### src/rtl/alu_issue_stage.sv
// ---------------------------------------------------------------------------
// alu_issue_stage
//
// Command-buffering issue stage placed directly upstream of the combinational
// safealu. Commands (a, b, op) arrive over a valid/ready handshake and are
// queued in a DEPTH-entry circular FIFO. The head entry is driven to safealu.
// The returned result and flags are registered into a one-entry response slot
// that has its own valid/ready handshake. A sticky overflow flag records any
// captured overflow until software clears it.
//
// Ports
//   clk, rst                    clock, synchronous active-high reset
//   cmd_valid/cmd_ready         command handshake
//   cmd_a, cmd_b, cmd_op        command operands and opcode (00 ADD, 01 SUB,
//                               10 AND, 11 OR)
//   alu_a, alu_b, alu_op        head command to safealu (0/0/00 when empty)
//   alu_result, alu_zero,
//   alu_carry, alu_overflow     safealu outputs
//   rsp_valid/rsp_ready         response handshake
//   rsp_result, rsp_zero,
//   rsp_carry, rsp_overflow     registered response
//   sticky_ovf, clr_sticky      sticky overflow flag and its clear
//   count                       FIFO occupancy, 0..DEPTH
// ---------------------------------------------------------------------------
module alu_issue_stage #(
    parameter int DEPTH = 4,
    parameter int W     = 8
) (
    input  logic                       clk,
    input  logic                       rst,

    input  logic                       cmd_valid,
    output logic                       cmd_ready,
    input  logic [W-1:0]               cmd_a,
    input  logic [W-1:0]               cmd_b,
    input  logic [1:0]                 cmd_op,

    output logic [W-1:0]               alu_a,
    output logic [W-1:0]               alu_b,
    output logic [1:0]                 alu_op,
    input  logic [W-1:0]               alu_result,
    input  logic                       alu_zero,
    input  logic                       alu_carry,
    input  logic                       alu_overflow,

    output logic                       rsp_valid,
    input  logic                       rsp_ready,
    output logic [W-1:0]               rsp_result,
    output logic                       rsp_zero,
    output logic                       rsp_carry,
    output logic                       rsp_overflow,

    output logic                       sticky_ovf,
    input  logic                       clr_sticky,

    output logic [$clog2(DEPTH):0]     count
);

    localparam int PW = $clog2(DEPTH);
    localparam int CW = PW + 1;

    typedef enum logic {
        SLOT_EMPTY = 1'b0,
        SLOT_FULL  = 1'b1
    } slot_state_t;

    // ------------------------------------------------------------------
    // State
    // ------------------------------------------------------------------
    logic [W-1:0]  entry_a_q  [DEPTH];
    logic [W-1:0]  entry_b_q  [DEPTH];
    logic [1:0]    entry_op_q [DEPTH];

    logic [PW-1:0] wr_ptr_q, wr_ptr_d;
    logic [PW-1:0] rd_ptr_q, rd_ptr_d;
    logic [CW-1:0] count_q,  count_d;

    slot_state_t   state_q, state_d;

    logic [W-1:0]  rsp_result_q,   rsp_result_d;
    logic          rsp_zero_q,     rsp_zero_d;
    logic          rsp_carry_q,    rsp_carry_d;
    logic          rsp_overflow_q, rsp_overflow_d;
    logic          sticky_ovf_q,   sticky_ovf_d;

    logic          fifo_empty;
    logic          push;
    logic          capture;

    // ------------------------------------------------------------------
    // Handshake decode
    // ------------------------------------------------------------------
    assign fifo_empty = (count_q == '0);

    // Ready depends only on registered occupancy: a full FIFO never accepts,
    // even if the head is being popped in the same cycle.
    assign cmd_ready  = !rst && (count_q < CW'(DEPTH));
    assign push       = cmd_valid && cmd_ready;

    // A command pushed into an empty FIFO is not visible here until the
    // next cycle, so there is no same-cycle bypass into the slot.
    assign capture    = !fifo_empty && ((state_q == SLOT_EMPTY) || rsp_ready);

    // ------------------------------------------------------------------
    // FIFO storage: one write-enabled register set per entry
    // ------------------------------------------------------------------
    generate
        for (genvar gi = 0; gi < DEPTH; gi++) begin : g_entry
            always_ff @(posedge clk) begin
                if (push && (wr_ptr_q == PW'(gi))) begin
                    entry_a_q[gi]  <= cmd_a;
                    entry_b_q[gi]  <= cmd_b;
                    entry_op_q[gi] <= cmd_op;
                end
            end
        end
    endgenerate

    // Head of queue straight out of storage; forced to zero when empty so
    // safealu never sees stale operands.
    always_comb begin
        alu_a  = '0;
        alu_b  = '0;
        alu_op = 2'b00;
        if (!fifo_empty) begin
            alu_a  = entry_a_q[rd_ptr_q];
            alu_b  = entry_b_q[rd_ptr_q];
            alu_op = entry_op_q[rd_ptr_q];
        end
    end

    // ------------------------------------------------------------------
    // Pointer / occupancy next-state
    // ------------------------------------------------------------------
    always_comb begin
        wr_ptr_d = wr_ptr_q;
        rd_ptr_d = rd_ptr_q;
        count_d  = count_q;

        // DEPTH is a power of two, so pointers wrap naturally.
        if (push) begin
            wr_ptr_d = wr_ptr_q + PW'(1);
        end
        if (capture) begin
            rd_ptr_d = rd_ptr_q + PW'(1);
        end

        // Simultaneous push and pop leaves occupancy unchanged.
        if (push && !capture) begin
            count_d = count_q + CW'(1);
        end else if (!push && capture) begin
            count_d = count_q - CW'(1);
        end
    end

    // ------------------------------------------------------------------
    // Response slot FSM and data
    // ------------------------------------------------------------------
    always_comb begin
        state_d        = state_q;
        rsp_result_d   = rsp_result_q;
        rsp_zero_d     = rsp_zero_q;
        rsp_carry_d    = rsp_carry_q;
        rsp_overflow_d = rsp_overflow_q;

        case (state_q)
            SLOT_EMPTY: begin
                if (capture) begin
                    state_d = SLOT_FULL;
                end
            end
            SLOT_FULL: begin
                // Consumer took the response and nothing replaces it.
                if (rsp_ready && !capture) begin
                    state_d = SLOT_EMPTY;
                end
            end
            default: begin
                state_d = SLOT_EMPTY;
            end
        endcase

        // Response data only ever changes on a capture edge; when the slot
        // drains the last values simply remain on the outputs.
        if (capture) begin
            rsp_result_d   = alu_result;
            rsp_zero_d     = alu_zero;
            rsp_carry_d    = alu_carry;
            rsp_overflow_d = alu_overflow;
        end
    end

    // ------------------------------------------------------------------
    // Sticky overflow: a captured overflow beats a simultaneous clear.
    // ------------------------------------------------------------------
    always_comb begin
        sticky_ovf_d = sticky_ovf_q;
        if (capture && alu_overflow) begin
            sticky_ovf_d = 1'b1;
        end else if (clr_sticky) begin
            sticky_ovf_d = 1'b0;
        end
    end

    // ------------------------------------------------------------------
    // Registers
    // ------------------------------------------------------------------
    always_ff @(posedge clk) begin
        if (rst) begin
            wr_ptr_q       <= '0;
            rd_ptr_q       <= '0;
            count_q        <= '0;
            state_q        <= SLOT_EMPTY;
            rsp_result_q   <= '0;
            rsp_zero_q     <= 1'b0;
            rsp_carry_q    <= 1'b0;
            rsp_overflow_q <= 1'b0;
            sticky_ovf_q   <= 1'b0;
        end else begin
            wr_ptr_q       <= wr_ptr_d;
            rd_ptr_q       <= rd_ptr_d;
            count_q        <= count_d;
            state_q        <= state_d;
            rsp_result_q   <= rsp_result_d;
            rsp_zero_q     <= rsp_zero_d;
            rsp_carry_q    <= rsp_carry_d;
            rsp_overflow_q <= rsp_overflow_d;
            sticky_ovf_q   <= sticky_ovf_d;
        end
    end

    // ------------------------------------------------------------------
    // Outputs
    // ------------------------------------------------------------------
    assign rsp_valid    = (state_q == SLOT_FULL);
    assign rsp_result   = rsp_result_q;
    assign rsp_zero     = rsp_zero_q;
    assign rsp_carry    = rsp_carry_q;
    assign rsp_overflow = rsp_overflow_q;
    assign sticky_ovf   = sticky_ovf_q;
    assign count        = count_q;

endmodule

### config.mk
export PLATFORM = asap7
export DESIGN_NAME = alu_issue_stage
export DESIGN_NICKNAME = d
export VERILOG_FILES = /design/src/rtl/alu_issue_stage.sv
export SDC_FILE = /design/constraint.sdc
export NUM_CORES = 1
export LEC_CHECK = 0
export ABC_AREA = 1
export BUFFER_PORTS_ARGS = -buffer_cell BUFx2_ASAP7_75t_R
export CORE_MARGIN = 1
export CORE_UTILIZATION = 58
export CORNER = BC
export DETAILED_ROUTE_END_ITERATION = 10
export GPL_TIMING_DRIVEN = 0
export PLACE_DENSITY = 0.82
export SYNTH_ARGS = -nofsm -noshare
export SYNTH_HDL_FRONTEND = slang
export SYNTH_SLANG_ARGS = --single-unit
### constraint.sdc
# times in ps, capacitances in fF
create_clock -name clk -period 253 [get_ports clk]
set_clock_uncertainty 20 [all_clocks]
set_input_delay 50.6 -clock clk [delete_from_list [all_inputs] [get_ports clk]]
set_output_delay 50.6 -clock clk [all_outputs]
set_load 0.5 [all_outputs]
---- After elaboration in Yosys (flattened, before gate mapping) ----
Memories as Yosys holds them, arrays and structs flattened. A register that Yosys moved wholly into a read port is not among the register bits.
Cells that the tools add are included.
word-level totals
  register bits ........................... 20
  bits in writable memories ............... 72
  bits of input ports ..................... 34
  output and inout bits ................... 35
  logic and storage cells ................. 101
  memories kept ........................... 3
memories
  memory      depth  width  rd ports  clocked after memory_dff  wr ports  RTL line  text
  entry_a_q   4      8      1         1                         1         70        logic [W-1:0] entry_a_q [DEPTH];
  entry_b_q   4      8      1         1                         1         71        logic [W-1:0] entry_b_q [DEPTH];
  entry_op_q  4      2      1         1                         1         72        logic [1:0] entry_op_q [DEPTH];
cells by class
  $add $sub $neg .......................... 4
  magnitude comparators ................... 1
  equal/unequal tests ..................... 3
  multiplexer cells ....................... 51
  bitwise gates (word level) .............. 1
  reduce and logical (&&, ||, !) cells .... 29
operator list
  cell                                                                    count
  8-bit 2-to-1 mux                                                        8
  8-bit OR reduction                                                      6
  2-bit 2-to-1 mux                                                        19
  1-bit 2-to-1 mux                                                        21
  1-bit logical AND                                                       11
  3-bit 2-to-1 mux                                                        2
  2-bit OR reduction                                                      3
  2-bit by 1-bit adder with 2-bit output (second input constant)          2
  2-bit equality test (second input constant)                             2
  1-bit zero test                                                         4
  2-bit nonzero test                                                      2
  3-bit by 1-bit adder with 3-bit output (second input constant)          1
  3-bit zero test                                                         1
  3-bit less-than comparator (second input constant)                      1
  3-bit by 1-bit subtractor with 3-bit output (second input constant)     1
  2-bit by 1-bit equality test with 1-bit output (second input constant)  1
  2-bit zero test                                                         1
  1-bit one-hot mux with 2 select lines                                   1
  1-bit logical OR                                                        1
  1-bit NOT                                                               1

---- Depth between registers and ports, before layout ----
Gate-level depths: netlist of the first run.
  word-level depth ........................ 10
  depth in mapped cells ................... 9

---- Worst setup path before layout of the first run ----
OpenSTA, ideal clock, no wires.
  path kind ............................... input to register
  start point ............................. input port rsp_ready
  end point ............................... register count_q[2] (netlist: count[2])
  library setup time ...................... 15.3 ps
  arrival ................................. 197.1 ps
  required time ........................... 217.7 ps
  setup slack ............................. 20.5 ps
  stages on the path ...................... 9
  buffers on the path ..................... 1
  path through ............................ INVx1 > NAND2x1 > OAI21x1 > BUFx2 > NAND2x1 > FAx1 > XNOR2x2 > AND2x2 > NOR2x1
on the way
  word-level cells in the longest chain between the ends .. 5
  elaborated cells on any way between the ends .. 7
  classes of those cells .................. 1 x mux; 6 x reduce/logical
RTL lines
  what                                                           RTL line  text
  start: declaration                                             47        input logic rsp_ready,
  1-bit logical OR *                                             102       assign capture = !fifo_empty && ((state_q == SLOT_EMPTY) || rsp_ready);
  1-bit logical AND *                                            102
  1-bit zero test                                                149       if (push && !capture) begin
  1-bit logical AND                                              149
  3-bit 2-to-1 mux / 2-bit nonzero test (equally long branches)  n/a
  end signal: assignment                                         222       count_q <= count_d;
  end: declaration                                               76        logic [CW-1:0] count_q, count_d;
Mark *: on every way between the ends. The rest lies on a longest branch, timed or not.
A chain may end at the register's enable or synchronous reset.

==> results.cfg, run 1 <==
[outcome]
status = complete, but fails checks
violations = setup timing

[floorplanning]
die_area_um2 = 154
core_area_um2 = 106
start_util_pct = 59.2
rows = 38
io_pins = 69
die_x_um = 12.4
die_h_um = 12.4

[setup_path]
crit_fanout = 7
worst_setup_path_end_kind = output port
critPathSlowestCell = DFFHQNx1
cpLargestDelayFamily = buffers and inverters
crit_type = register to output port
cp.buffers_inverters = 4
rr_startpoint = count[2]
cp-start-kind = register
slowest_delay_ps = 43
worstPathRequired_ps = 182
arrival_ps = 192
worstPathCellList = BUFx6f -> INVx6 -> BUFx6f -> AO21x1 -> AO21x1 -> AOI21x1 -> BUFx3

[detailed_routing]
drc = 0
drtPass1Iterations = 3
wl_m4_um = 102
drt-wirelength-per-cell_um = 1.86
vias = 4267
drt_iter0_drc = 52
dr.max_layer_used = M5
routed-wl-m3_um = 580
detail-route-antenna-nets = 0
via_per_inst = 6.62
wl_um = 1200
wl_m2_um = 464

[cts]
cts_buffers = 9
clkLatencyLatePin_ps = 48
path_clk_slew_ps = 31
ctsHtreeMaxLevel = 3
clock_path_buffers = 2
clkSinkCount = 94
cts-root-buf = BUFx2
cts_tree = done

[timing]
layout_setup_ws_ps = -9.95
period_share_pct = 104
slew_headroom_pct = 84.1
grt_setup_unrepaired = yes
slew_violations = 0
worstMarginPinSlew_ps = 50.7
setup_viol = 16
post-route-min-period_ps = 263
hold-worst-slack_ps = 2.26
finalHoldViolations = 0
max_freq_mhz = 3800

[yosys]
postSynthAreaPerCell_um2 = 0.141
synthesis.nets = 481
seq_area_frac_synth_pct = 43.5
syn_inst = 446
ys_seq_elements = 94
yosys_warnings = 1
syn_area_um2 = 63.0
ys_types = 23

[grt]
grt_pass1_vias = 4205
grt_max_degree = 14
track_usage_pct = 9.91
grt_overflow = 0
grt_pass1_wl_um = 1920

[hold_path]
hp-class = input pin to register
min_from = rsp_ready

[place]
place_inst = 589
place_hpwl_um = 858
portBuffers = 67
gp_congestion = 0.553

[layout]
fill_cells = 573
area_growth_pct = 20.2
diodes = 0
nets = 602
fin_cells = 645
seqCellArea_um2 = 27.4
multiInputGateArea_um2 = 29.8
drive_above_1_share_pct = 30.8

[power_and_ir_drop]
intPower_mw = 1.63
pwr-share-clk_pct = 10.5
power_leakage_nw = 47.5
power.switching_uw = 891
swShare_pct = 35.3
powerDensity_nw_per_um2 = 33400
p_seq_share_pct = 40.5
ir_drop_uv = 12000
p_comb_share_pct = 49.0

[flow_run]
maxCapViolations = 0
## what timing repair did
item	CTS	global route
setup buffers	7	2
setup endpoints to repair	18	18
cloned	2	0
gates resized for setup	48	1
endpoints found under the hold margin	88	1
hold buffers	31	1
pin swaps	9	0
## tightest hold or removal path, stage by stage
cell     delay [ps]
BUFx2            10
INVx1             5
NAND2x1          10
AOI21x1           9
## cell usage after synthesis
master | count | area share [%]
BUFx3 | 1 | 0.14
INVx2 | 4 | 0.37
BUFx6f | 9 | 2.1
OR3x1 | 4 | 0.56
NOR3x1 | 1 | 0.25
NOR2x1 | 76 | 11
OAI21x1 | 14 | 2.6
AOI21x1 | 103 | 19
DFFHQNx1 | 94 | 44
INVx8 | 1 | 0.23
OA21x2 | 6 | 0.97
XNOR2x2 | 1 | 0.25
BUFx2 | 13 | 1.5
AO21x1 | 74 | 10
BUFx12f | 8 | 3.3
NAND3x2 | 1 | 0.46
FAx1 | 1 | 0.32
AND3x1 | 2 | 0.28
OR2x2 | 2 | 0.28
XOR2x2 | 1 | 0.25
NAND2x1 | 5 | 0.69
AND2x2 | 3 | 0.42
INVx1 | 22 | 1.5
## metrics by stage
step	total power, mW	cell area, um2	util, %	setup TNS [ps]	worst slack (ps)
after global routing	2.61	75.7	71.1	-268	-18.1
after floorplan	1.85	63.0	-	0	20.5
final	2.53	75.7	71.1	-118	-9.95
after CTS	2.52	75.4	70.9	-98.9	-8.04
after detailed placement	2.13	70.1	65.9	-3.23	-3.23
after global placement	2.12	70.1	65.9	-2.21	-2.21
## cell families (layout without fill, tap and decap cells)
| group | count (synthesis) | count (layout) | share of synthesized area, % |
|---|---|---|---|
| buffers and inverters | 58 | 181 | 9.19 |
| xor gates and xnor gates | 2 | 2 | 0.509 |
| and+or+nand+nor | 94 | 94 | 13.5 |
| adders and majority gates | 1 | 1 | 0.324 |
| AOI/OAI and AO/OA | 197 | 197 | 32.9 |
| DFF | 94 | 94 | 43.5 |
## sequential cells by signal, indices dropped and copies added (netlist names), named ones only
| signal | count |
|---|---|
| entry_op_q | 8 |
| wr_ptr_q | 2 |
| count | 3 |
| rsp_overflow | 1 |
| rsp_valid | 1 |
| rsp_zero | 1 |
| rd_ptr_q | 2 |
| rsp_result | 8 |
| rsp_carry | 1 |
| sticky_ovf | 1 |
| entry_b_q | 32 |
| entry_a_q | 32 |
## metal layers
layer	track usage, %	vias up
M3	19.8	212
M4	2.95	53
M6	0	0
M5	3.18	0
M2	22.6	2277
M1	-	1725
M7	0	-
## power groups by stage
stage               Sequential [mW]  Combinational, mW  Clock, mW
CTS                            1.02               1.23      0.268
global placement               1.05               1.08          0
detailed placement             1.05               1.08          0
floorplan                      1.04              0.816          0
global route                   1.03               1.29      0.283
finish                         1.02               1.24      0.266
## final cells by class
class / instances / area share, %
sequential: 94 / 36.2
clock inverter: 1 / 0.0963
timing repair buffer: 110 / 11.3
tap: 76 / 2.93
buffer: 31 / 6.70
multi-input combinational: 294 / 39.3
inverter: 27 / 2.00
clock buffer: 12 / 1.43
## placed cells by master, fill, tap and decap left out, types with 2 or more instances in the layout
| master | netlist | final |
|---|---|---|
| OR2x2 | 2 | 2 |
| NOR2x1 | 76 | 76 |
| INVx6 | 0 | 2 |
| AOI21x1 | 103 | 103 |
| INVx1 | 22 | 21 |
| INVx2 | 4 | 2 |
| OAI21x1 | 14 | 14 |
| AND2x2 | 3 | 3 |
| BUFx12f | 8 | 9 |
| NAND2x1 | 5 | 5 |
| OA21x2 | 6 | 6 |
| BUFx3 | 1 | 18 |
| DFFHQNx1 | 94 | 93 |
| OR3x1 | 4 | 4 |
| AO21x1 | 74 | 74 |
| BUFx2 | 13 | 104 |
| BUFx4f | 0 | 4 |
| AND3x1 | 2 | 2 |
| BUFx6f | 9 | 17 |
## final timing paths
check / slack (ps) / end / cells past startpoint
setup / recovery: -10 / alu_a[1] / 7
hold / removal: 2 / rsp_valid / 4
setup reg to reg: 12 / count[2] / 9
hold reg to reg: 16 / entry_a_q[3][2] / 1
Note: power is estimated with default switching activity, not from simulation.
==> run 2: changes to the inputs <==
- CORE_UTILIZATION: 58 -> 52
- PLACE_DENSITY: 0.82 -> 0.78
- clock period: 253 -> 235 ps (I/O delays scaled with it)
==> results.cfg, run 2 (synthesized netlist as in run 1, its figures left out) <==
[detailed_routing]
drc = 0
drtPass1Iterations = 3
drt_iter0_drc = 38
wl_um = 1250
via_per_inst = 6.58
drt-wirelength-per-cell_um = 1.92
vias = 4292
detail-route-antenna-nets = 0

[place]
place_area_um2 = 70.2
place_hpwl_um = 874
place_inst = 593
gp_congestion = 0.558
portBuffers = 67

[layout]
drive_above_1_share_pct = 31.1
fin_cells = 652
fill_cells = 590
diodes = 0
multiInputGateArea_um2 = 29.8
layout_commonest_cell = AOI21x1
top_regs = entry_a_q (32), entry_b_q (32)
final_cell_area_um2 = 76.4
nets = 605
seqCellArea_um2 = 27.4
layout_common_cells = AOI21x1, BUFx2, DFFHQNx1
area_growth_pct = 21.3

[grt]
grt_use_m4_pct = 2.94
grt_use_m2_pct = 21.4
gr-usage-m3_pct = 19.8
grt_pass1_vias = 4240
grt.busiest_layer = M2
grt_pass1_wl_um = 2050
grt_max_degree = 14
track_usage_pct = 9.74
grt_overflow = 0

[cts]
path_clk_slew_ps = 19
clkSinkCount = 94
clkLatencyLatePin_ps = 48
clock_path_buffers = 2
cts-root-buf = BUFx4
cts_buffers = 9
cts_tree = done
ctsHtreeMaxLevel = 3

[floorplanning]
start_util_pct = 53.2
core_area_um2 = 118
die_x_um = 13.0
rows = 40
io_pins = 69
die_area_um2 = 169
die_h_um = 13.0

[outcome]
status = complete, but fails checks
violations = setup timing

[setup_path]
crit_fanout = 6
rr_startpoint = count[1]
cpLargestDelayFamily = buffers and inverters
cp-start-kind = register
cp.buffers_inverters = 4
slowest_delay_ps = 41
worstPathRequired_ps = 168
crit_type = register to output port
critPathSlowestCell = DFFHQNx1
worst_setup_path_end_kind = output port
worstPathCellList = BUFx6f -> INVx6 -> BUFx6f -> AO21x1 -> AO21x1 -> AOI21x1 -> BUFx3
arrival_ps = 189

[timing]
post-route-min-period_ps = 256
finalHoldViolations = 0
slew_violations = 0
layout_setup_ws_ps = -20.9
grt_setup_unrepaired = yes
setup_viol = 18
slew_headroom_pct = 84.7
period_share_pct = 109
max_freq_mhz = 3910
fin_tns_setup_ps = -337
worstMarginPinSlew_ps = 49.0

[power_and_ir_drop]
ir_drop_uv = 14200
power_leakage_nw = 47.9
power_mw = 2.78
powerDensity_nw_per_um2 = 36400

[flow_run]
maxCapViolations = 0

[hold_path]
min_from = alu_result[7]
hp-class = input pin to register
-- run 2: cell types whose count changed in the layout (fill, tap and decap cells not counted), sizes merged --
| cell | change |
|---|---|
| BUF | +3 |
-- run 2: worst paths after layout --
check             cells after the start              end  slack [ps]
setup / recovery                      7         alu_a[1]         -21
hold / removal                        4    rsp_result[7]           3
setup reg to reg                      8         count[2]          12
hold reg to reg                       1  entry_a_q[3][7]          16
-- run 2: routing by layer --
metal	share of wire [%]	wire, um
M2	37	469
M3	50	623
M4	9.2	115
M5	3.4	43
M6	0	0
M7	0	0
-- run 2: timing repair --
item / in CTS / in global routing
setup endpoints to repair: 19 / 19
setup buffers: 9 / 0
pin swaps: 8 / 4
resized for setup: 45 / 4
hold endpoints to repair: 90 / 1
hold buffers: 34 / 1
cloned: 2 / 0
-- run 2: tightest hold or removal path: cells and delay by family --
kind,cells,cell delay [ps]
AOI/OAI and AO/OA,2,14
buffers and inverters,2,23
-- run 2: final cells by class --
| class | instances | area share, % |
|---|---|---|
| clock buffer | 12 | 1.76 |
| buffer | 31 | 6.78 |
| sequential | 94 | 35.9 |
| tap | 80 | 3.06 |
| clock inverter | 1 | 0.0955 |
| multi-input combinational | 294 | 39.0 |
| inverter | 27 | 1.97 |
| timing repair buffer | 113 | 11.5 |
-- run 2: stage by stage --
step | util (%) | hold WS (ps) | setup WS, ps
global route | 64.5 | 0.523 | -29.1
floorplan | - | 14.3 | 3.28
finish | 64.5 | 2.88 | -20.9
CTS | 64.4 | 0.0828 | -20.9
detailed placement | 59.3 | 15.5 | -17.6
global placement | 59.3 | 15.1 | -17.3
-- run 2: report_power, final --
| part | total [mW] | internal (mW) | switching (mW) |
|---|---|---|---|
| registers | 1.10 | 0.959 | 0.144 |
| clock network | 0.329 | 0.138 | 0.191 |
| logic | 1.35 | 0.716 | 0.634 |
| total | 2.78 | 1.81 | 0.969 |
==> run 3: changes to the inputs <==
--- a/config.mk
+++ b/config.mk
@@ -15,2 +15,3 @@
 export PLACE_DENSITY = 0.78
+export REMOVE_ABC_BUFFERS = 1
 export SYNTH_ARGS = -nofsm -noshare
==> constraint.sdc (replaced) <==
# times in ps, capacitances in fF
create_clock -name clk -period 210 [get_ports clk]
set_clock_uncertainty 20 [all_clocks]
set_input_delay 42 -clock clk [delete_from_list [all_inputs] [get_ports clk]]
set_output_delay 42 -clock clk [all_outputs]
set_load 10 [all_outputs]
==> results.cfg, run 3 (synthesized netlist as in run 1, its figures left out) <==
[grt]
track_usage_pct = 8.93
grt_pass1_wl_um = 1910
grt_overflow = 0
grt_pass1_vias = 4156
grt_max_degree = 38

[detailed_routing]
via_per_inst = 6.76
drt_iter0_drc = 82
detail-route-antenna-nets = 0
wl_um = 1330
drc = 0
drt-wirelength-per-cell_um = 2.05
dr.max_layer_used = M5
wl_m2_um = 473
routed-wl-m3_um = 674
wl_m4_um = 148
drtPass1Iterations = 4
vias = 4376

[floorplanning]
die_x_um = 13.0
rows = 40
start_util_pct = 53.2
die_h_um = 13.0
io_pins = 69
die_area_um2 = 169
core_area_um2 = 118

[setup_path]
worstPathCellList = BUFx12f -> INVx4 -> AO21x1 -> AOI21x1 -> BUFx4f
worstReg2RegEnd = count[2]
worst_setup_path_end_kind = output port
rr_worst_depth = 8
crit_fanout = 18
worstPathRequired_ps = 148
rrSetupSlack_ps = 5
slowest_delay_ps = 62
arrival_ps = 204
critPathSlowestCell = DFFHQNx3
crit_path_end = alu_a[3]
rr_startpoint = count[2]
crit_type = register to output port
cp-start-kind = register

[cts]
clkLatencyLatePin_ps = 48
cts_buffers = 9
cts-root-buf = BUFx4
clkSinkCount = 94
clock_path_buffers = 2
cts_tree = done
ctsHtreeMaxLevel = 3
path_clk_slew_ps = 21

[layout]
layout_common_cells = AOI21x1, BUFx2, DFFHQNx1
diodes = 0
finish.utilization_pct = 63.9
drive_above_1_share_pct = 32.3
layout_commonest_cell = AOI21x1
fin_cells = 647
nets = 597
final_cell_area_um2 = 75.7
area_growth_pct = 20.2
top_regs = entry_a_q (32), entry_b_q (32)

[timing]
post-route-min-period_ps = 266
max_freq_mhz = 3760
period_share_pct = 127
setup_viol = 19
slew_headroom_pct = 67.2
worstMarginPinSlew_ps = 105
slew_violations = 0
layout_setup_ws_ps = -56.0
grt_setup_unrepaired = yes
finalHoldViolations = 0

[outcome]
status = complete, but fails checks
violations = setup timing

[flow_run]
maxCapViolations = 0

[place]
gp_congestion = 0.541
place_area_um2 = 65.8
place_inst = 563
place_hpwl_um = 684
portBuffers = 68

[power_and_ir_drop]
swShare_pct = 44.6
pwr-share-clk_pct = 11.5
intPower_mw = 2.20
p_comb_share_pct = 56.9
power.switching_mw = 1.76
ir_drop_uv = 24400
p_seq_share_pct = 31.6
powerDensity_nw_per_um2 = 52300
power_leakage_nw = 43.9

[hold_path]
hp-class = input pin to register
## run 3: changes by cell type in the layout (fill, tap and decap cells not counted), sizes merged
cell / previous run / this run
INV: 28 / 32
BUF: 156 / 142
OR3: 4 / 8
OAI21: 14 / 15
## run 3: power by group through the flow
stage	Combinational [mW]	Sequential, mW	Clock (mW)
2_1_floorplan	1.51	1.29	0
3_3_place_gp	1.82	1.32	0
3_5_place_dp	1.83	1.32	0
4_1_cts	2.23	1.25	0.455
5_1_grt	2.32	1.26	0.476
6_report	2.25	1.25	0.454
## run 3: worst min path at each step
stage,slack (ps),cells after the start,start,to
after floorplan,14,1,entry_a_q[3][0],entry_a_q[3][0]
after CTS,1,4,cmd_a[6],entry_a_q[0][6]
after global placement,15,1,entry_a_q[3][7],entry_a_q[3][7]
after detailed placement,15,1,entry_a_q[3][2],entry_a_q[3][2]
final,2,4,cmd_op[1],entry_op_q[3][1]
after global routing,0.02,4,cmd_a[6],entry_a_q[0][6]
## run 3: layout make-up
class / instances / area (um2)
Inverter: 27 / 1.57
Multi-Input combinational cell: 299 / 30.6
Timing Repair inverter: 4 / 0.408
Clock inverter: 1 / 0.0729
Tap cell: 80 / 2.33
Timing Repair Buffer: 127 / 11.3
Fill cell: 609 / 42.7
Clock buffer: 15 / 1.92
Sequential cell: 94 / 27.5
## run 3: timing repair
action	4_1_cts	5_1_grt
resized for setup	92	7
hold buffers	45	1
endpoints found under the setup margin	112	54
pin swaps	5	11
cloned	6	4
hold endpoints to repair	85	1
setup buffers	10	3
## run 3: metrics by stage
| stage | setup TNS [ps] | hold slack, ps | setup WS (ps) | total power [mW] |
|---|---|---|---|---|
| finish | -992 | 2.32 | -56.0 | 3.96 |
| global route | -1117 | 0.0230 | -63.0 | 4.06 |
| CTS | -999 | 1.04 | -55.7 | 3.94 |
| detailed placement | -11165 | 15.5 | -152 | 3.16 |
| global placement | -10884 | 15.1 | -150 | 3.13 |
| floorplan | -5287 | 14.3 | -95.4 | 2.79 |
## run 3: critical path, delay by kind of cell, from the launching register on
family,cells,cell delay (ps)
AOI/OAI and AO/OA,2,28
buffers and inverters,3,61
DFF,1,62
## run 3: metal layers
metal	global-route usage (%)	vias up
M1	-	1728
M2	19.1	2355
M3	18.4	252
M4	3.59	41
M5	2.60	0
M6	0	0
M7	0	-
